--- config.mk ---
export PLATFORM = asap7
export DESIGN_NAME = usrt_tx_param
export DESIGN_NICKNAME = d
export VERILOG_FILES = /design/src/rtl/usrt_pkg.sv /design/src/rtl/usrt_fifo.sv /design/src/rtl/usrt_tx_param.sv
export SDC_FILE = /design/constraint.sdc
export NUM_CORES = 1
export LEC_CHECK = 0
export ABC_AREA = 1
export BUFFER_PORTS_ARGS = -buffer_cell BUFx2_ASAP7_75t_R
export CAP_MARGIN = 20
export CORE_MARGIN = 2
export CORE_UTILIZATION = 30
export CORNER = BC
export CTS_CLUSTER_DIAMETER = 15
export DETAILED_ROUTE_END_ITERATION = 8
export GPL_TIMING_DRIVEN = 0
export PLACE_DENSITY = 0.58
export SYNTH_ARGS = -nofsm -noshare
export SYNTH_HDL_FRONTEND = slang
export SYNTH_SLANG_ARGS = --single-unit
export TNS_END_PERCENT = 5
--- constraint.sdc ---
# times in ps, capacitances in fF
create_clock -name clk -period 245 [get_ports clk]
set_input_delay 12.25 -clock clk [delete_from_list [all_inputs] [get_ports clk]]
set_output_delay 12.25 -clock clk [all_outputs]
set_load 1 [all_outputs]
--- src/rtl/usrt_pkg.sv ---
// Shared definitions for the parametrised USRT transmitter:
// parity mode codes, FSM state encoding and the parity helper.
package usrt_pkg;

    localparam int PAR_NONE = 0;
    localparam int PAR_EVEN = 1;
    localparam int PAR_ODD  = 2;

    typedef enum logic [2:0] {
        IDLE,
        ARM,
        DATA,
        PAR,
        STOP
    } usrt_state_t;

    // Word is zero-extended by the caller, so unused upper bits
    // do not disturb the XOR.
    function automatic logic parity_bit(
        input logic [15:0] word,
        input int          mode
    );
        logic x;
        x = ^word;
        if (mode == PAR_ODD) begin
            return ~x;
        end
        if (mode == PAR_EVEN) begin
            return x;
        end
        return 1'b0;
    endfunction

endpackage

--- src/rtl/usrt_fifo.sv ---
// Synchronous word FIFO feeding the USRT shifter.
// Ports: wr_en/wr_data push, rd_en pop, rd_data head word, full/empty flags.
module usrt_fifo
    import usrt_pkg::*;
#(
    parameter int DATA_W = 8,
    parameter int DEPTH  = 4
) (
    input  logic              clk,
    input  logic              rst,
    input  logic              wr_en,
    input  logic [DATA_W-1:0] wr_data,
    input  logic              rd_en,
    output logic [DATA_W-1:0] rd_data,
    output logic              full,
    output logic              empty
);

    localparam int AW = $clog2(DEPTH);

    logic [DATA_W-1:0] mem [DEPTH];
    logic [AW-1:0]     wr_ptr;
    logic [AW-1:0]     rd_ptr;
    logic [AW:0]       count;
    logic              do_wr;
    logic              do_rd;

    // Flags come from the pre-pop count, so a write while full is
    // refused even if a pop happens in the same cycle.
    assign full    = (count == (AW+1)'(DEPTH));
    assign empty   = (count == '0);
    assign do_wr   = wr_en && !full;
    assign do_rd   = rd_en && !empty;
    assign rd_data = mem[rd_ptr];

    always_ff @(posedge clk) begin
        if (rst) begin
            wr_ptr <= '0;
            rd_ptr <= '0;
            count  <= '0;
        end else begin
            if (do_wr) begin
                wr_ptr <= wr_ptr + 1'b1;
            end
            if (do_rd) begin
                rd_ptr <= rd_ptr + 1'b1;
            end
            case ({do_wr, do_rd})
                2'b10:   count <= count + 1'b1;
                2'b01:   count <= count - 1'b1;
                default: count <= count;
            endcase
        end
    end

    always_ff @(posedge clk) begin
        if (do_wr) begin
            mem[wr_ptr] <= wr_data;
        end
    end

endmodule

--- src/rtl/usrt_tx_param.sv ---
// Parametrised USRT transmitter: FIFO-buffered words shifted out LSB
// first on TXD, one bit per falling edge of the external usrt_clk.
// Ports: clk/rst, usrt_clk, wr_en/wr_data, single mode select,
// full/empty/overflow FIFO status, busy, RTS and TXD line outputs.
module usrt_tx_param
    import usrt_pkg::*;
#(
    parameter int DATA_W     = 8,
    parameter int FIFO_DEPTH = 4,
    parameter int PARITY     = 0,
    parameter int STOP_BITS  = 1
) (
    input  logic              clk,
    input  logic              rst,
    input  logic              usrt_clk,
    input  logic              wr_en,
    input  logic [DATA_W-1:0] wr_data,
    input  logic              single,
    output logic              full,
    output logic              empty,
    output logic              overflow,
    output logic              busy,
    output logic              RTS,
    output logic              TXD
);

    localparam int CNT_W = $clog2(DATA_W + 1);
    localparam logic [CNT_W-1:0] LAST_BIT = CNT_W'(DATA_W - 1);
    localparam logic [1:0] STOP_END = 2'(STOP_BITS);

    logic usrt_s1;
    logic usrt_s2;
    logic usrt_prev;
    logic tick;

    usrt_state_t       state, state_n;
    logic [DATA_W-1:0] shifter, shifter_n;
    logic [CNT_W-1:0]  bit_cnt, bit_cnt_n;
    logic [1:0]        stop_cnt, stop_cnt_n;
    logic              par_r, par_n;
    logic              txd_r, txd_n;
    logic              rts_r, rts_n;
    logic              overflow_r;
    logic              load;
    logic              pop;
    logic [DATA_W-1:0] fifo_data;

    usrt_fifo #(
        .DATA_W (DATA_W),
        .DEPTH  (FIFO_DEPTH)
    ) u_fifo (
        .clk     (clk),
        .rst     (rst),
        .wr_en   (wr_en),
        .wr_data (wr_data),
        .rd_en   (pop),
        .rd_data (fifo_data),
        .full    (full),
        .empty   (empty)
    );

    always_ff @(posedge clk) begin
        if (rst) begin
            usrt_s1   <= 1'b0;
            usrt_s2   <= 1'b0;
            usrt_prev <= 1'b0;
        end else begin
            usrt_s1   <= usrt_clk;
            usrt_s2   <= usrt_s1;
            usrt_prev <= usrt_s2;
        end
    end

    // Falling edge of the synchronised bit clock.
    assign tick = usrt_prev & ~usrt_s2;

    always_ff @(posedge clk) begin
        if (rst) begin
            state      <= IDLE;
            shifter    <= '0;
            bit_cnt    <= '0;
            stop_cnt   <= '0;
            par_r      <= 1'b0;
            txd_r      <= 1'b1;
            rts_r      <= 1'b0;
            overflow_r <= 1'b0;
        end else begin
            state      <= state_n;
            shifter    <= shifter_n;
            bit_cnt    <= bit_cnt_n;
            stop_cnt   <= stop_cnt_n;
            par_r      <= par_n;
            txd_r      <= txd_n;
            rts_r      <= rts_n;
            overflow_r <= wr_en && full;
        end
    end

    always_comb begin
        state_n    = state;
        shifter_n  = shifter;
        bit_cnt_n  = bit_cnt;
        stop_cnt_n = stop_cnt;
        par_n      = par_r;
        txd_n      = txd_r;
        rts_n      = rts_r;
        load       = 1'b0;
        pop        = 1'b0;

        unique case (state)
            IDLE: begin
                if (!empty) begin
                    rts_n   = 1'b1;
                    state_n = ARM;
                end
            end
            ARM: begin
                if (tick) begin
                    load = 1'b1;
                end
            end
            DATA: begin
                if (tick) begin
                    txd_n     = shifter[0];
                    shifter_n = shifter >> 1;
                    bit_cnt_n = bit_cnt + 1'b1;
                    if (bit_cnt == LAST_BIT) begin
                        stop_cnt_n = '0;
                        state_n    = (PARITY != PAR_NONE) ? PAR : STOP;
                    end
                end
            end
            PAR: begin
                if (tick) begin
                    txd_n      = par_r;
                    stop_cnt_n = '0;
                    state_n    = STOP;
                end
            end
            STOP: begin
                if (tick) begin
                    // The tick after the final stop bit closes the
                    // frame; a queued word starts right here.
                    if (stop_cnt == STOP_END) begin
                        if (!single && !empty) begin
                            load = 1'b1;
                        end else begin
                            rts_n   = 1'b0;
                            state_n = IDLE;
                        end
                    end else begin
                        txd_n      = 1'b1;
                        stop_cnt_n = stop_cnt + 1'b1;
                    end
                end
            end
            default: begin
                state_n = IDLE;
            end
        endcase

        if (load) begin
            pop       = 1'b1;
            shifter_n = fifo_data;
            par_n     = parity_bit(16'(fifo_data), PARITY);
            bit_cnt_n = '0;
            txd_n     = 1'b0;
            state_n   = DATA;
        end
    end

    assign busy     = (state != IDLE);
    assign RTS      = rts_r;
    assign TXD      = txd_r;
    assign overflow = overflow_r;

endmodule

--- asap7_excerpts/config.mk ---
# Some lines of asap7/config.mk
# A value set with ?= is a default, which the design's own settings replace.
export DONT_USE_CELLS          = *x1p*_ASAP7* *xp*_ASAP7*
export DONT_USE_CELLS          += SDF* ICG*
export MIN_ROUTING_LAYER       ?= M2
export MIN_CLK_ROUTING_LAYER   ?= M4
export MAX_ROUTING_LAYER       ?= M7
--- asap7_excerpts/tech.lef ---
# Some lines of asap7/lef/asap7_tech_1x_201209.lef
LAYER M1
  TYPE ROUTING ;
  DIRECTION VERTICAL ;
  PITCH 0.036 ;
  WIDTH 0.018 ;
END M1
LAYER M2
  TYPE ROUTING ;
  DIRECTION HORIZONTAL ;
  WIDTH 0.018 ;
  PITCH 0.045 0.036 ;
END M2
LAYER M3
  TYPE ROUTING ;
  DIRECTION VERTICAL ;
  PITCH 0.036 ;
  WIDTH 0.018 ;
END M3
LAYER M4
  TYPE ROUTING ;
  DIRECTION HORIZONTAL ;
  PITCH 0.048 ;
  WIDTH 0.024 ;
END M4
LAYER M5
  TYPE ROUTING ;
  DIRECTION VERTICAL ;
  PITCH 0.048 ;
  WIDTH 0.024 ;
END M5
LAYER M6
  TYPE ROUTING ;
  DIRECTION HORIZONTAL ;
  PITCH 0.064 ;
  WIDTH 0.032 ;
END M6
LAYER M7
  TYPE ROUTING ;
  DIRECTION VERTICAL ;
  PITCH 0.064 ;
  WIDTH 0.032 ;
  TYPE ROUTING ;
  DIRECTION VERTICAL ;
END M7
# Some lines of asap7/lef/asap7sc7p5t_28_R_1x_220121a.lef
SITE asap7sc7p5t
  CLASS CORE ;
  SIZE 0.054 BY 0.270 ;
END asap7sc7p5t
--- asap7_excerpts/setRC.tcl ---
# Some lines of asap7/setRC.tcl
# Resistance in kohm and capacitance in fF, per um of wire. Final timing uses extracted values instead.
set_layer_rc -layer M2 -resistance 4.62311E-02 -capacitance 1.84542E-01
set_layer_rc -layer M3 -resistance 3.63251E-02 -capacitance 1.53955E-01
set_layer_rc -layer M4 -resistance 2.03083E-02 -capacitance 1.89434E-01
set_layer_rc -layer M5 -resistance 1.93005E-02 -capacitance 1.71593E-01
set_layer_rc -layer M6 -resistance 1.18619E-02 -capacitance 1.76146E-01
set_layer_rc -layer M7 -resistance 1.25311E-02 -capacitance 1.47030E-01
set_wire_rc -signal -resistance 3.23151E-02 -capacitance 1.73323E-01
set_wire_rc -clock -resistance 5.13971E-02 -capacitance 1.44549E-01
--- asap7_excerpts/cells.lib ---
/* An excerpt, not the whole library; the values are those that the flow read. Cells: for some kinds
   of gate, the type with the most total area after synthesis of the first run. Some cells of the
   worst setup path after layout of the first run are included. Some of that path's arcs have their
   delay table, in full. All files have the units and conditions of the first. Everything else is
   left out. */
/* asap7/lib/NLDM/asap7sc7p5t_AO_RVT_FF_nldm_211120.lib.gz */
library (asap7sc7p5t_AO_RVT_FF_nldm_211120) {
  delay_model : table_lookup;
  capacitive_load_unit (1,ff);
  leakage_power_unit : "1pW";
  time_unit : "1ps";
  voltage_unit : "1V";
  input_threshold_pct_fall : 50;
  input_threshold_pct_rise : 50;
  nom_temperature : 0;
  nom_voltage : 0.77;
  output_threshold_pct_fall : 50;
  output_threshold_pct_rise : 50;
  slew_lower_threshold_pct_fall : 10;
  slew_lower_threshold_pct_rise : 10;
  slew_upper_threshold_pct_fall : 90;
  slew_upper_threshold_pct_rise : 90;
  operating_conditions (PVT_0P77V_0C) {
    process : 1;
    temperature : 0;
    voltage : 0.77;
  }
  lu_table_template (delay_template_7x7_x1) {
    variable_1 : input_net_transition;
    variable_2 : total_output_net_capacitance;
  }
  cell (AO21x1_ASAP7_75t_R) {
    area : 0.08748;
    leakage_power () {
      value : 82.0151;
    }
    pin (Y) {
      direction : output;
      function : "(A1 * A2) + (B)";
    }
    pin (A1) {
      direction : input;
      capacitance : 0.620008;
      rise_capacitance : 0.620008;
      fall_capacitance : 0.611597;
    }
    pin (A2) {
      direction : input;
      capacitance : 0.634173;
      rise_capacitance : 0.634173;
      fall_capacitance : 0.634001;
    }
    pin (B) {
      direction : input;
      capacitance : 0.634463;
      rise_capacitance : 0.626818;
      fall_capacitance : 0.634463;
    }
  }
  cell (AOI21x1_ASAP7_75t_R) {
    area : 0.11664;
    pin (Y) {
      direction : output;
      function : "(!A1 * !B) + (!A2 * !B)";
      timing () {
        related_pin : "A1";
        timing_sense : negative_unate;
        timing_type : combinational;
        cell_rise (delay_template_7x7_x1) {
          index_1 ("5, 10, 20, 40, 80, 160, 320");
          index_2 ("0.36, 0.72, 1.44, 2.88, 5.76, 11.52, 23.04");
          values ( \
            "5.96814, 7.00437, 8.97875, 12.7661, 20.1556, 34.7842, 63.9627", \
            "6.90835, 8.06032, 10.0689, 13.8955, 21.3279, 36.0135, 65.1987", \
            "8.19471, 9.52115, 11.8893, 16.1288, 23.6446, 38.3999, 67.5834", \
            "10.0914, 11.7436, 14.5985, 19.5889, 28.0893, 42.9824, 72.2318", \
            "12.8026, 14.9031, 18.5292, 24.7752, 35.0048, 51.9836, 82.2085", \
            "16.9301, 19.694, 24.4606, 32.3027, 45.0723, 65.3918, 100.019", \
            "23.0616, 26.7893, 33.0203, 43.1364, 59.5542, 85.3671, 126.967" \
          );
        }
      }
    }
    pin (A1) {
      direction : input;
      capacitance : 1.23979;
      rise_capacitance : 1.22328;
      fall_capacitance : 1.23979;
    }
    pin (A2) {
      direction : input;
      capacitance : 1.08977;
      rise_capacitance : 1.08884;
      fall_capacitance : 1.08977;
    }
    pin (B) {
      direction : input;
      capacitance : 1.24162;
      rise_capacitance : 1.24162;
      fall_capacitance : 1.23913;
    }
  }
}
/* asap7/lib/NLDM/asap7sc7p5t_INVBUF_RVT_FF_nldm_220122.lib.gz */
library (asap7sc7p5t_INVBUF_RVT_FF_nldm_211120) {
  cell (INVx1_ASAP7_75t_R) {
    area : 0.04374;
    leakage_power () {
      value : 32.6162;
    }
    pin (Y) {
      direction : output;
      function : "!A";
    }
    pin (A) {
      direction : input;
      capacitance : 0.683716;
      rise_capacitance : 0.683678;
      fall_capacitance : 0.683716;
    }
  }
}
/* asap7/lib/NLDM/asap7sc7p5t_OA_RVT_FF_nldm_211120.lib.gz */
library (asap7sc7p5t_OA_RVT_FF_nldm_211120) {
  cell (OA21x2_ASAP7_75t_R) {
    area : 0.10206;
    leakage_power () {
      value : 118.393;
    }
    pin (Y) {
      direction : output;
      function : "(A1 * B) + (A2 * B)";
    }
    pin (A1) {
      direction : input;
      capacitance : 0.618357;
      rise_capacitance : 0.61012;
      fall_capacitance : 0.618357;
    }
    pin (A2) {
      direction : input;
      capacitance : 0.64849;
      rise_capacitance : 0.64849;
      fall_capacitance : 0.648421;
    }
    pin (B) {
      direction : input;
      capacitance : 0.636321;
      rise_capacitance : 0.636321;
      fall_capacitance : 0.629252;
    }
  }
}
/* asap7/lib/NLDM/asap7sc7p5t_SIMPLE_RVT_FF_nldm_211120.lib.gz */
library (asap7sc7p5t_SIMPLE_RVT_FF_nldm_250407) {
  lu_table_template (delay_template_7x7) {
    variable_1 : input_net_transition;
    variable_2 : total_output_net_capacitance;
  }
  cell (AND2x2_ASAP7_75t_R) {
    area : 0.08748;
    pin (Y) {
      direction : output;
      function : "(A * B)";
      timing () {
        related_pin : "A";
        timing_sense : positive_unate;
        timing_type : combinational;
        cell_rise (delay_template_7x7) {
          index_1 ("5, 10, 20, 40, 80, 160, 320");
          index_2 ("1.44, 2.88, 5.76, 11.52, 23.04, 46.08, 92.16");
          values ( \
            "14.6598, 17.17, 21.5001, 29.4075, 44.7369, 75.1888, 135.979", \
            "15.6383, 18.1461, 22.4705, 30.3905, 45.7243, 76.1816, 136.974", \
            "17.3846, 19.9057, 24.2429, 32.1739, 47.51, 77.9639, 138.773", \
            "19.8962, 22.4671, 26.8813, 34.9042, 50.2666, 80.7151, 141.524", \
            "23.2849, 25.939, 30.4172, 38.4643, 53.8928, 84.4278, 145.21", \
            "27.1954, 30.0272, 34.6335, 42.7842, 58.2199, 88.7112, 149.591", \
            "30.6448, 33.8535, 38.8418, 47.1981, 62.8445, 93.355, 154.276" \
          );
        }
      }
    }
    pin (A) {
      direction : input;
      capacitance : 0.565527;
      rise_capacitance : 0.565527;
      fall_capacitance : 0.554236;
    }
    pin (B) {
      direction : input;
      capacitance : 0.577011;
      rise_capacitance : 0.576139;
      fall_capacitance : 0.577011;
    }
  }
  cell (NAND2x1_ASAP7_75t_R) {
    area : 0.08748;
    cell_leakage_power : 73.0228;
    leakage_power () {
      value : 73.0228;
    }
    pin (Y) {
      direction : output;
      function : "(!A) + (!B)";
    }
    pin (A) {
      direction : input;
      capacitance : 1.07898;
      rise_capacitance : 1.07898;
      fall_capacitance : 1.04531;
    }
    pin (B) {
      direction : input;
      capacitance : 1.08055;
      rise_capacitance : 1.07894;
      fall_capacitance : 1.08055;
    }
  }
  cell (NAND3x1_ASAP7_75t_R) {
    area : 0.16038;
    pin (Y) {
      direction : output;
      function : "(!A) + (!B) + (!C)";
      timing () {
        related_pin : "A";
        timing_sense : negative_unate;
        timing_type : combinational;
        cell_rise (delay_template_7x7) {
          index_1 ("5, 10, 20, 40, 80, 160, 320");
          index_2 ("0.72, 1.44, 2.88, 5.76, 11.52, 23.04, 46.08");
          values ( \
            "7.12961, 9.28674, 13.3664, 21.1675, 36.4305, 66.7343, 127.234", \
            "8.72899, 10.8343, 14.9172, 22.7867, 38.1283, 68.4893, 129.019", \
            "11.1919, 13.8669, 18.2093, 26.0992, 41.4956, 71.9561, 132.534", \
            "14.7761, 18.2424, 23.8799, 32.908, 48.3704, 78.898, 139.546", \
            "20.2389, 24.7138, 32.1917, 43.9108, 62.196, 92.8937, 153.411", \
            "28.9161, 34.7815, 44.5006, 59.8166, 83.8355, 120.64, 181.924", \
            "43.3181, 50.9037, 63.4919, 83.7438, 115.192, 163.625, 237.752" \
          );
        }
      }
    }
    pin (A) {
      direction : input;
      capacitance : 1.42068;
      rise_capacitance : 1.41627;
      fall_capacitance : 1.42068;
    }
    pin (B) {
      direction : input;
      capacitance : 1.38196;
      rise_capacitance : 1.38196;
      fall_capacitance : 1.33708;
    }
    pin (C) {
      direction : input;
      capacitance : 1.33341;
      rise_capacitance : 1.33341;
      fall_capacitance : 1.28371;
    }
  }
}
/* asap7/lib/NLDM/asap7sc7p5t_SEQ_RVT_FF_nldm_220123.lib */
library (asap7sc7p5t_SEQ_RVT_FF_nldm_220123) {
  cell (DFFHQNx1_ASAP7_75t_R) {
    area : 0.2916;
    leakage_power () {
      value : 150.698;
    }
    pin (QN) {
      direction : output;
      function : "IQN";
    }
    pin (CLK) {
      direction : input;
      capacitance : 0.52201;
      rise_capacitance : 0.517449;
      fall_capacitance : 0.52201;
    }
    pin (D) {
      direction : input;
      capacitance : 0.62135;
      rise_capacitance : 0.62135;
      fall_capacitance : 0.619256;
    }
    ff (IQN,IQNN) {
      clocked_on : "CLK";
      next_state : "!D";
    }
  }
}
* The excerpt's cells in the synthesized netlist of the first run
Cells by type:
- DFFHQNx1 | number 64, area 18.662 sq um
- NAND2x1 | number 52, area 4.549 sq um
- AO21x1 | number 51, area 4.461 sq um
- OA21x2 | number 42, area 4.287 sq um
- AOI21x1 | number 17, area 1.983 sq um
- INVx1 | number 43, area 1.881 sq um
- NAND3x1 | number 4, area 0.642 sq um
- AND2x2 | number 4, area 0.350 sq um
- types not in the excerpt (19) | number 81, area 8.879 sq um
- all cells | number 358, area 45.694 sq um

* Slew, load and delay along the final worst setup path of the first run
Extracted parasitics: loads include the wires, and delays are computed at the effective capacitance, not at the whole load.
Start of the path: path kind flip-flop to flip-flop, launch clock arrival 46.7 ps
Arcs:
- DFFHQNx1 | arc CLK to QN, edge in and out rise to rise, input wire delay 0.0 ps, input slew 18.5 ps, fanout 6, output load 6.91 fF, arc delay 57.7 ps
- INVx1 | arc A to Y, edge in and out rise to fall, input wire delay 1.8 ps, input slew 51.0 ps, fanout 2, output load 2.29 fF, arc delay 17.5 ps
- NAND3x1 | arc A to Y, edge in and out fall to rise, input wire delay 0.2 ps, input slew 22.9 ps, fanout 3, output load 4.01 fF, arc delay 22.1 ps
- OAI21x1 | arc B to Y, edge in and out rise to fall, input wire delay 0.1 ps, input slew 34.4 ps, fanout 3, output load 3.61 fF, arc delay 19.8 ps
- NAND2x1 | arc B to Y, edge in and out fall to rise, input wire delay 0.2 ps, input slew 26.2 ps, fanout 4, output load 4.25 fF, arc delay 22.6 ps
- BUFx3 | arc A to Y, edge in and out rise to rise, input wire delay 0.4 ps, input slew 32.5 ps, fanout 10, output load 9.23 fF, arc delay 25.1 ps
- AND2x2 | arc A to Y, edge in and out rise to rise, input wire delay 1.2 ps, input slew 23.6 ps, fanout 1, output load 1.27 fF, arc delay 17.5 ps
- OAI21x1 | arc A1 to Y, edge in and out rise to fall, input wire delay 0.1 ps, input slew 8.1 ps, fanout 1, output load 1.35 fF, arc delay 7.6 ps
- AOI21x1 | arc A1 to Y, edge in and out fall to rise, input wire delay 0.1 ps, input slew 13.6 ps, fanout 1, output load 0.69 fF, arc delay 8.5 ps
At the end point: arrival 249.4 ps, data required time 280.5 ps, path slack 31.1 ps

==> results.yml, run 1 <==
die:
  die_height_um: 16.3
  die_width_um: 16.3
  ioPinCount: 19
  starting_density_of_the_core_pct: 30.7
  row_count: 45
  die-area_um2: 267
  design.core.area_um2: 149
critical_path:
  reg2reg_depth: 8
  reg2reg_slack_ps: 31
  setup.worst_path.class: "reg -> reg"
  critical-path-slowest-cell: "DFFHQNx1_ASAP7_75t_R"
  path_max_fanout: 10
  critical-path-top-delay-family: "simple AND/OR/NAND/NOR gates"
  crit_path_end_kind: "flip-flop"
  timing.critical_path.cells: "INVx1 -> NAND3x1 -> OAI21x1 -> NAND2x1 -> BUFx3 -> AND2x2 -> OAI21x1 -> AOI21x1"
  r2r_path_end: "u_fifo.count[1]$_SDFFE_PP0P_"
  cpPeakStageDelay_ps: 58
  timing.critical_path.arrival_ps: 249
  critPathMostFrequentCell: "OAI21x1_ASAP7_75t_R"
  cp_data_required_time_ps: 280
  timing.critical_path.from: "state[0]$_SDFFE_PP0P_"
  timing.rr.start: "state[0]$_SDFFE_PP0P_"
  timing.critical_path.buf_inv: 2
  startpoint_class_of_the_critical_path: "flip-flop"
global_routing:
  globalRoute.totalOverflow: 0
  grt_first_pass_wirelength_mm: 1.33
  largest_net_degree_at_the_start_of_global_routing: 14
  grt_pass1_vias: 2902
  global_route.usage.total_pct: 3.82
yosys:
  synthMostInstantiatedCell: "DFFHQNx1_ASAP7_75t_R"
  post-synth-top-area-cell: "DFFHQNx1_ASAP7_75t_R"
  netlist_top_cells_count: "DFFHQNx1_ASAP7_75t_R, NAND2x1_ASAP7_75t_R, AO21x1_ASAP7_75t_R"
  synthArstFlopShare_pct: 0
  post_synth_num_cell_types: 27
  synth.top_cells.by_area: "DFFHQNx1_ASAP7_75t_R, NAND2x1_ASAP7_75t_R, AO21x1_ASAP7_75t_R, OA21x2_ASAP7_75t_R, AOI21x1_ASAP7_75t_R"
  post_synth.cell_area_avg_um2: 0.128
  sequential_element_share_of_the_synthesized_area_pct: 40.8
  yosys_warnings: 1
  synth_seq_cells: 64
  syn-cell-area_um2: 45.7
  synth_flop_cell: "DFFHQNx1_ASAP7_75t_R"
  syn_inst: 358
  synth_nets: 371
  synth_largest_type_area_fraction_pct: 40.8
hold_path:
  holdPathStages: 4
  hold_path_startpoint: "wr_data[7]"
  hp-class: "in -> reg"
  end_point_of_the_worst_hold_path: "u_fifo.mem[1][7]$_DFFE_PP_"
sta:
  slew-limit-headroom_pct: 79.0
  finalClockSkew_ps: 3.32
  grt_setup_unrepaired: "no"
  worst-slew-pin-transition_ps: 67.3
  final_hold_viol_count: 0
  period_needed_ps: 214
  layout_worst_path_cycle_share_pct: 87.3
  totalNegativeSetupSlack_ps: 0
  timing.final.setup_violations: 0
  final_max_slew_violation_count: 0
  fin_worst_hold_slack_ps: 5.48
  max_freq_mhz: 4670
placement:
  dpl.hpwl_um: 585
  place.detailed.instances: 465
  final_weighted_congestion_in_routability_driven_placement: 0.512
  port_buffers: 17
drt:
  drt_first_iter_violations: 26
  post_drt_via_cell_ratio: 5.88
  vias: 2973
  finalWirelength_um: 789
  avgRoutedWirePerCell_um: 1.56
  drt_pass1_iterations: 2
  antenna_left: 0
  detail_route.drc_violations: 0
job:
  timing.max_cap.violations: 0
power_and_ir_drop:
  static-leakage-power_nw: 34.9
  peakVddDrop_mv: 4.05
  powerDensity_nw_per_um2: 22900
clock_network:
  ctsRootBufferMaster: "BUFx4_ASAP7_75t_R"
  numCtsBuffers: 9
  clock_path_buffers: 2
  ctsHtreeMaxLevel: 3
  cts_tree: "built"
  number_of_sinks_handled_by_clock_tree_synthesis: 64
  cts_setup_buffers: 0
  path_clk_slew_ps: 19
  worst_skew_pair.late_latency_ps: 47
finish:
  area_delta_synth_final_pct: 18.3
  num-nets-final: 424
  layout-drive-gt1-share_pct: 32.9
  number_of_standard_cells_in_the_layout_taps_in_and_fillers_out: 506
  filler_cell_count: 733
  antennaDiodeCount: 0
outcome:
  status: "completed"
-- area by class of cell --
class / count / area (um2) / area share (%)
plain buffers: 14 / 1.60 / 2.97
clock buffers: 12 / 2.23 / 4.13
clock inverters: 4 / 0.423 / 0.783
inverters: 45 / 2.00 / 3.70
multi-input cells: 235 / 23.4 / 43.4
flip-flops and latches: 64 / 18.7 / 34.5
well taps: 90 / 2.62 / 4.86
repair buffers: 42 / 3.06 / 5.67
-- stage by stage --
step / setup WS [ps] / cell area [um2] / power [mW] / util (%)
after detailed placement: 31.1 / 49.6 / 0.808 / 33.3
after CTS: 30.7 / 54.0 / 1.24 / 36.3
after global routing: 19.4 / 54.0 / 1.27 / 36.3
after floorplan: 49.8 / 45.7 / 0.776 / -
final: 31.1 / 54.0 / 1.24 / 36.3
after global placement: 30.9 / 49.6 / 0.806 / 33.3
-- registers in the layout, indices dropped and copies added (netlist names), named ones only --
| register | flops |
|---|---|
| RTS | 1 |
| TXD | 1 |
| bit_cnt | 4 |
| overflow | 1 |
| shifter | 8 |
| state | 3 |
| stop_cnt | 2 |
| u_fifo.count | 3 |
| u_fifo.mem | 32 |
| u_fifo.rd_ptr | 2 |
| u_fifo.wr_ptr | 2 |
| usrt_prev | 1 |
| usrt_s1 | 1 |
| usrt_s2 | 1 |
-- cells by family after synthesis --
| group | Yosys count | share of synthesized area (%) |
|---|---|---|
| xor+xnor | 1 | 0.351 |
| compound gates | 122 | 26.7 |
| flops | 64 | 40.8 |
| buf+inv | 59 | 7.88 |
| simple gates | 112 | 24.2 |
-- timing repair --
item / in CTS / in global routing
endpoints found under the setup margin: 0 / 0
hold buffers: 25 / 0
resized for setup: 0 / 0
endpoints found under the hold margin: 42 / 0
-- worst reg2reg max path, delay by kind of cell, from the launching register on --
kind,cells,stage delay (ps)
and+or+nand+nor,3,64
AOI/OAI and AO/OA,3,36
buffers and inverters,2,45
DFF,1,58
-- routing by layer --
metal  global-route usage (%)  routed length, um  share of wire (%)  vias to the layer above
M1                          -                  -                  -                     1272
M2                       8.78                358                 45                     1612
M3                       7.41                372                 47                       76
M4                       1.49                 47                6.0                       13
M5                      0.840                 12                1.5                        0
M6                          0                  0                  0                        0
M7                          0                  0                  0                        -
-- power by group --
| part | internal (mW) | switching, mW |
|---|---|---|
| Combinational | 0.138 | 0.114 |
| Clock | 0.263 | 0.174 |
| Sequential | 0.499 | 0.0498 |
| Total | 0.900 | 0.338 |
-- cell usage in the layout (no fill, tap or decap), types with 5 or more instances in the layout --
master | synthesis | layout
AND3x1_ASAP7_75t_R | 13 | 13
AO21x1_ASAP7_75t_R | 51 | 51
AOI21x1_ASAP7_75t_R | 17 | 17
BUFx2_ASAP7_75t_R | 6 | 48
BUFx4_ASAP7_75t_R | 0 | 9
BUFx6f_ASAP7_75t_R | 5 | 5
DFFHQNx1_ASAP7_75t_R | 64 | 64
INVx1_ASAP7_75t_R | 43 | 43
NAND2x1_ASAP7_75t_R | 52 | 52
NAND2x2_ASAP7_75t_R | 7 | 7
NOR2x1_ASAP7_75t_R | 20 | 20
OA21x2_ASAP7_75t_R | 42 | 42
OAI21x1_ASAP7_75t_R | 10 | 10
-- worst max-delay path by stage --
stage / endpoint / slack [ps] / cells past startpoint
final: u_fifo.count[1]$_SDFFE_PP0P_ / 31 / 8
after global routing: u_fifo.count[1]$_SDFFE_PP0P_ / 19 / 8
after global placement: shifter[4]$_SDFFE_PP0P_ / 31 / 8
after detailed placement: shifter[4]$_SDFFE_PP0P_ / 31 / 8
after floorplan: u_fifo.count[0]$_SDFFE_PP0P_ / 50 / 8
after CTS: u_fifo.count[1]$_SDFFE_PP0P_ / 31 / 8
Power figures use the tool's default switching activity.
==> run 2: changes to the inputs <==
--- a/config.mk
+++ b/config.mk
@@ -17,5 +17,7 @@
 export PLACE_DENSITY = 0.58
 export SYNTH_ARGS = -nofsm -noshare
 export SYNTH_HDL_FRONTEND = slang
+export SYNTH_HIERARCHICAL = 1
+export SYNTH_MINIMUM_KEEP_SIZE = 0
 export SYNTH_SLANG_ARGS = --single-unit
 export TNS_END_PERCENT = 5
==> results.yml, run 2 <==
drt:
  m3_wirelength_um: 443
  post_drt_via_cell_ratio: 6.03
  detail_route.drc_violations: 0
  avgRoutedWirePerCell_um: 1.64
  vias: 3308
  dr_wl_m4_um: 51
  finalWirelength_um: 898
  wl_m2_um: 381
  antenna_left: 0
  drt_pass1_iterations: 4
  drt_first_iter_violations: 34
  topRoutingLayerUsed: "M5"
outcome:
  status: "completed"
sta:
  layout_worst_path_cycle_share_pct: 96.1
  slew-limit-headroom_pct: 84.1
  final_max_slew_violation_count: 0
  final_critical_path_setup_slack_ps: 9.65
  timing.final.setup_violations: 0
  period_needed_ps: 235
  finalClockSkew_ps: 2.84
  max_freq_mhz: 4250
  worst-slew-pin-transition_ps: 51.0
  fin_worst_hold_slack_ps: 10.3
  totalNegativeSetupSlack_ps: 0
  final_hold_viol_count: 0
critical_path:
  path_max_fanout: 10
  timing.critical_path.arrival_ps: 274
  critical-path-top-delay-family: "simple AND/OR/NAND/NOR gates"
  timing.critical_path.cells: "INVx3 -> NOR2x1 -> NOR2x1 -> NAND2x2 -> OAI22x1 -> BUFx4f -> OAI21x1 -> NOR2x1 -> NAND2x1 -> AND2x2 -> OA21x2"
  cp_data_required_time_ps: 284
  critPathMostFrequentCell: "NOR2x1_ASAP7_75t_R"
  startpoint_class_of_the_critical_path: "flip-flop"
  critical-path-slowest-cell: "DFFHQNx1_ASAP7_75t_R"
  setup.worst_path.class: "reg -> reg"
  cpPeakStageDelay_ps: 45
  crit_path_end_kind: "flip-flop"
  timing.critical_path.buf_inv: 2
die:
  die_width_um: 16.9
  design.core.area_um2: 162
  starting_density_of_the_core_pct: 30.6
  row_count: 47
  die_height_um: 16.9
  ioPinCount: 19
  die-area_um2: 285
clock_network:
  numCtsBuffers: 9
  path_clk_slew_ps: 17
  clock_path_buffers: 2
  worst_skew_pair.late_latency_ps: 47
  ctsHtreeMaxLevel: 3
  ctsRootBufferMaster: "BUFx4_ASAP7_75t_R"
  cts_tree: "built"
  number_of_sinks_handled_by_clock_tree_synthesis: 64
placement:
  port_buffers: 18
  final_weighted_congestion_in_routability_driven_placement: 0.536
  dp_slack_ps: -9.57
  dpl.hpwl_um: 661
finish:
  footprint_of_the_multi_input_gates_um2: 27.1
  layout-drive-gt1-share_pct: 28.1
  largest_reg_flops: 32
  layout_top_registers: "u_fifo/mem x32, shifter x8, bit_cnt x4"
  num-nets-final: 463
  layout_commonest_cell: "AO21x1_ASAP7_75t_R"
  finish.utilization_pct: 36.0
  area_delta_synth_final_pct: 17.5
  antennaDiodeCount: 0
  layout.area.seq_um2: 18.7
  filler_cell_count: 789
  mostFrequentLayoutCells: "AO21x1_ASAP7_75t_R, DFFHQNx1_ASAP7_75t_R, BUFx2_ASAP7_75t_R"
  top_register: "u_fifo/mem"
power_and_ir_drop:
  combPwrFrac_pct: 23.9
  power.switching_mw: 0.355
  powerDensity_nw_per_um2: 21500
  clock_power_share_pct: 31.6
  p_seq_share_pct: 44.5
  totalPowerFinal_mw: 1.25
  internal-power_mw: 0.899
  switching_share_pct: 28.3
  peakVddDrop_mv: 4.43
  static-leakage-power_nw: 35.5
yosys:
  synth_flop_cell: "DFFHQNx1_ASAP7_75t_R"
  synth_seq_cells: 64
  syn_inst: 391
  synthMostInstantiatedCell: "AO21x1_ASAP7_75t_R"
  post_synth_num_cell_types: 30
  sequential_element_share_of_the_synthesized_area_pct: 37.5
  syn-cell-area_um2: 49.7
  synth_nets: 404
  post-synth-top-area-cell: "DFFHQNx1_ASAP7_75t_R"
  post_synth.cell_area_avg_um2: 0.127
  synth_largest_type_area_fraction_pct: 37.5
  yosys_warnings: 33
  netlist_top_cells_count: "AO21x1_ASAP7_75t_R, DFFHQNx1_ASAP7_75t_R, INVx1_ASAP7_75t_R"
  synthArstFlopShare_pct: 0
  synth.top_cells.by_area: "DFFHQNx1_ASAP7_75t_R, AO21x1_ASAP7_75t_R, OAI21x1_ASAP7_75t_R, NAND2x1_ASAP7_75t_R, NOR2x1_ASAP7_75t_R"
global_routing:
  grt_first_pass_wirelength_mm: 1.47
  grt_pass1_vias: 3160
  largest_net_degree_at_the_start_of_global_routing: 12
  global_route.usage.total_pct: 4.05
  globalRoute.totalOverflow: 0
job:
  timing.max_cap.violations: 0
hold_path:
  hp-class: "in -> reg"
## run 2: changes by cell type in the layout (fill, tap and decap cells not counted), sizes merged, moves of 8 or more
cell / change
OA21: -37
OAI21: +34
NAND2: -10
BUF: +8
AND3: -11
AO21: +21
## run 2: path summary, 6_finish.rpt
check	slack, ps	cells after the start	from	to
worst max-delay path	10	11	u_fifo/count[2]$_SDFFE_PP0P_	flip-flop
worst min-delay path	10	5	wr_data[7]	u_fifo/mem[0][7]$_DFFE_PP_
worst max register to register	10	11	u_fifo/count[2]$_SDFFE_PP0P_	flip-flop
worst min register to register	31	1	usrt_s1$_SDFF_PP0_	usrt_s2$_SDFF_PP0_
## run 2: logic make-up after synthesis
family | after synthesis | synth area share [%]
AO/OA/AOI/OAI | 142 | 29.2
AND/OR/NAND/NOR | 115 | 24.3
buffers and inverters | 67 | 7.95
flip-flops | 64 | 37.5
XOR/XNOR | 3 | 0.968
## run 2: area by class of cell
type                            instances  area share [%]
Buffer                                 14            2.60
Multi-Input combinational cell        260            46.4
Sequential cell                        64            32.0
Clock inverter                          2           0.250
Inverter                               53            4.22
Clock buffer                           14            3.79
Timing Repair Buffer                   48            6.12
Tap cell                               94            4.69
## run 2: metal layers
| layer | up-vias | GRT usage, % |
|---|---|---|
| M7 | - | 0 |
| M6 | 0 | 0 |
| M5 | 0 | 1.21 |
| M4 | 21 | 1.63 |
| M3 | 90 | 8.09 |
| M2 | 1798 | 8.72 |
| M1 | 1399 | - |
## run 2: per-stage QoR
stage / instance area [um2] / cells
6_report: 58.4 / 549
5_1_grt: 58.4 / 549
4_1_cts: 58.0 / 545
3_5_place_dp: 53.8 / 503
3_3_place_gp: 53.8 / 503
2_1_floorplan: 49.7 / 391
## run 2: repair_timing
| item | CTS | global route |
|---|---|---|
| setup endpoints to repair | 2 | 3 |
| resized for setup | 0 | 1 |
| pin swaps | 0 | 3 |
| setup buffers | 1 | 4 |
| hold endpoints to repair | 44 | 0 |
| hold buffers | 25 | 0 |
## run 2: power groups by stage
stage               logic, mW  clock network, mW  registers, mW
floorplan               0.258                  0          0.568
global placement        0.286                  0          0.572
detailed placement      0.288                  0          0.574
CTS                     0.300              0.403          0.558
global route            0.315              0.414          0.562
finish                  0.300              0.396          0.558
## run 2: worst reg2reg max path: cells and delay by family (launching register included)
| kind | cells | stage delay (ps) |
|---|---|---|
| buffers and inverters | 2 | 36 |
| AO/OA/AOI/OAI | 3 | 46 |
| AND/OR/NAND/NOR | 6 | 101 |
| flip-flops | 1 | 45 |
==> run 3: changes to the inputs <==
--- a/config.mk
+++ b/config.mk
@@ -8,13 +8,15 @@
 export ABC_AREA = 1
 export BUFFER_PORTS_ARGS = -buffer_cell BUFx2_ASAP7_75t_R
 export CAP_MARGIN = 20
+export CELL_PAD_IN_SITES_DETAIL_PLACEMENT = 0
+export CELL_PAD_IN_SITES_GLOBAL_PLACEMENT = 2
 export CORE_MARGIN = 2
 export CORE_UTILIZATION = 30
 export CORNER = BC
 export CTS_CLUSTER_DIAMETER = 15
 export DETAILED_ROUTE_END_ITERATION = 8
 export GPL_TIMING_DRIVEN = 0
-export PLACE_DENSITY = 0.58
+export PLACE_DENSITY = 0.75
 export SYNTH_ARGS = -nofsm -noshare
 export SYNTH_HDL_FRONTEND = slang
 export SYNTH_HIERARCHICAL = 1
==> results.yml, run 3 (synthesis results as in run 2) <==
critical_path:
  startpoint_class_of_the_critical_path: "flip-flop"
  timing.rr.start: "u_fifo/count[1]$_SDFFE_PP0P_"
  reg2reg_depth: 11
  reg2reg_slack_ps: 9
  setup.worst_path.class: "reg -> reg"
  cp_data_required_time_ps: 285
  crit_path_end_kind: "flip-flop"
  path_max_fanout: 10
  timing.critical_path.arrival_ps: 276
drt:
  avgRoutedWirePerCell_um: 1.64
  vias: 3282
  post_drt_via_cell_ratio: 6.00
  drt_first_iter_violations: 32
  finalWirelength_um: 898
  antenna_left: 0
  detail_route.drc_violations: 0
  drt_pass1_iterations: 2
finish:
  layout-drive-gt1-share_pct: 27.8
  top_register: "u_fifo/mem"
  mostFrequentLayoutCells: "AO21x1_ASAP7_75t_R, DFFHQNx1_ASAP7_75t_R, BUFx2_ASAP7_75t_R"
  layout_commonest_cell: "AO21x1_ASAP7_75t_R"
  layout_top_registers: "u_fifo/mem x32, shifter x8, bit_cnt x4"
  area_delta_synth_final_pct: 16.7
  finish.utilization_pct: 35.7
  largest_reg_flops: 32
  antennaDiodeCount: 0
  final_cell_area_excluding_filler_cells_um2: 58.0
  num-nets-final: 461
sta:
  grt_setup_unrepaired: "no"
  worst-slew-pin-transition_ps: 52.0
  final_max_slew_violation_count: 0
  slew-limit-headroom_pct: 83.8
  max_freq_mhz: 4230
  final_hold_viol_count: 0
  layout_worst_path_cycle_share_pct: 96.5
  finalClockSkew_ps: 4.14
  timing.final.setup_violations: 0
  period_needed_ps: 236
  final_critical_path_setup_slack_ps: 8.66
placement:
  port_buffers: 18
  dp_slack_ps: -10.6
  dpl.hpwl_um: 671
  final_weighted_congestion_in_routability_driven_placement: 0.518
  place_area_um2: 53.8
clock_network:
  ctsHtreeMaxLevel: 3
  number_of_sinks_handled_by_clock_tree_synthesis: 64
  clock_path_buffers: 2
  ctsRootBufferMaster: "BUFx4_ASAP7_75t_R"
  cts_tree: "built"
  path_clk_slew_ps: 21
  numCtsBuffers: 9
  worst_skew_pair.late_latency_ps: 49
hold_path:
  hold_path_startpoint: "wr_data[7]"
  holdPathStages: 5
  end_point_of_the_worst_hold_path: "u_fifo/mem[1][7]$_DFFE_PP_"
  hp-class: "in -> reg"
die:
  ioPinCount: 19
  starting_density_of_the_core_pct: 30.6
  die_height_um: 16.9
  design.core.area_um2: 162
  die-area_um2: 285
  die_width_um: 16.9
  row_count: 47
global_routing:
  global_route.usage.m4_pct: 1.56
  grt_first_pass_wirelength_mm: 1.50
  globalRoute.totalOverflow: 0
  groute.layer.m2.usage_pct: 9.36
  grt_most_used_layer: "M2"
  groute.layer.m3.usage_pct: 7.88
  global_route.usage.total_pct: 4.11
  largest_net_degree_at_the_start_of_global_routing: 14
  grt_pass1_vias: 3117
job:
  timing.max_cap.violations: 0
power_and_ir_drop:
  peakVddDrop_mv: 3.48
  static-leakage-power_nw: 34.8
  powerDensity_nw_per_um2: 20600
outcome:
  status: "completed"
[run 3: through the flow]
stage | power [mW] | hold WS [ps] | TNS [ps] | std cells
after CTS | 1.20 | 6.48 | 0 | 545
after global routing | 1.23 | 5.07 | 0 | 547
final | 1.19 | 7.07 | 0 | 547
after global placement | 0.860 | 25.9 | -21.0 | 503
after floorplan | 0.827 | 8.59 | 0 | 391
after detailed placement | 0.863 | 25.9 | -27.1 | 503
[run 3: worst max-delay path: stages, from the launching register on]
cell and delay [ps]:
DFFHQNx1_ASAP7_75t_R 45, NAND2x1_ASAP7_75t_R 14, NOR2x1_ASAP7_75t_R 17, NOR2x1_ASAP7_75t_R 17, NAND2x2_ASAP7_75t_R 18, OAI22x1_ASAP7_75t_R 13
BUFx4f_ASAP7_75t_R 22, OAI21x1_ASAP7_75t_R 15, NOR2x1_ASAP7_75t_R 21, NAND2x1_ASAP7_75t_R 11, AND2x2_ASAP7_75t_R 15, OA21x2_ASAP7_75t_R 17
[run 3: area by class of cell]
| cell class | count | area (um2) |
|---|---|---|
| repair buffers | 46 | 3.40 |
| clock buffers | 10 | 1.36 |
| flip-flops and latches | 64 | 18.7 |
| plain buffers | 14 | 1.52 |
| multi-input cells | 260 | 27.1 |
| fillers | 796 | 104 |
| clock inverters | 6 | 0.787 |
| well taps | 94 | 2.74 |
| inverters | 53 | 2.46 |
[run 3: power breakdown]
| part | internal [mW] | switching (mW) |
|---|---|---|
| combinational | 0.140 | 0.159 |
| clock | 0.160 | 0.177 |
| sequential | 0.515 | 0.0410 |
[run 3: worst max path at each step]
| stage | start | end | slack, ps | depth (start not counted) |
|---|---|---|---|---|
| finish | u_fifo/count[1]$_SDFFE_PP0P_ | flip-flop | 9 | 11 |
| global route | u_fifo/count[2]$_SDFFE_PP0P_ | u_fifo/rd_ptr[1]$_SDFFE_PP0P_ | 0.5 | 11 |
| CTS | u_fifo/count[1]$_SDFFE_PP0P_ | flip-flop | 0.08 | 11 |
| detailed placement | u_fifo/count[0]$_SDFFE_PP0P_ | flip-flop | -11 | 11 |
| global placement | u_fifo/count[0]$_SDFFE_PP0P_ | flip-flop | -9 | 11 |
| floorplan | u_fifo/count[0]$_SDFFE_PP0P_ | flip-flop | 8 | 11 |
[run 3: routing by layer]
layer,vias to the layer above,wire length [um],part of all wire (%)
M7,-,0,0
M6,0,0,0
M5,0,21,2.3
M4,21,50,5.6
M3,91,432,48
M2,1775,394,44
M1,1395,-,-
[run 3: repair_timing]
action                                 4_1_cts  5_1_grt
gates resized for setup                      0        1
pin swaps                                    0        2
setup endpoints to repair                    2        4
hold buffers                                25        0
setup buffers                                1        2
endpoints found under the hold margin       44        0
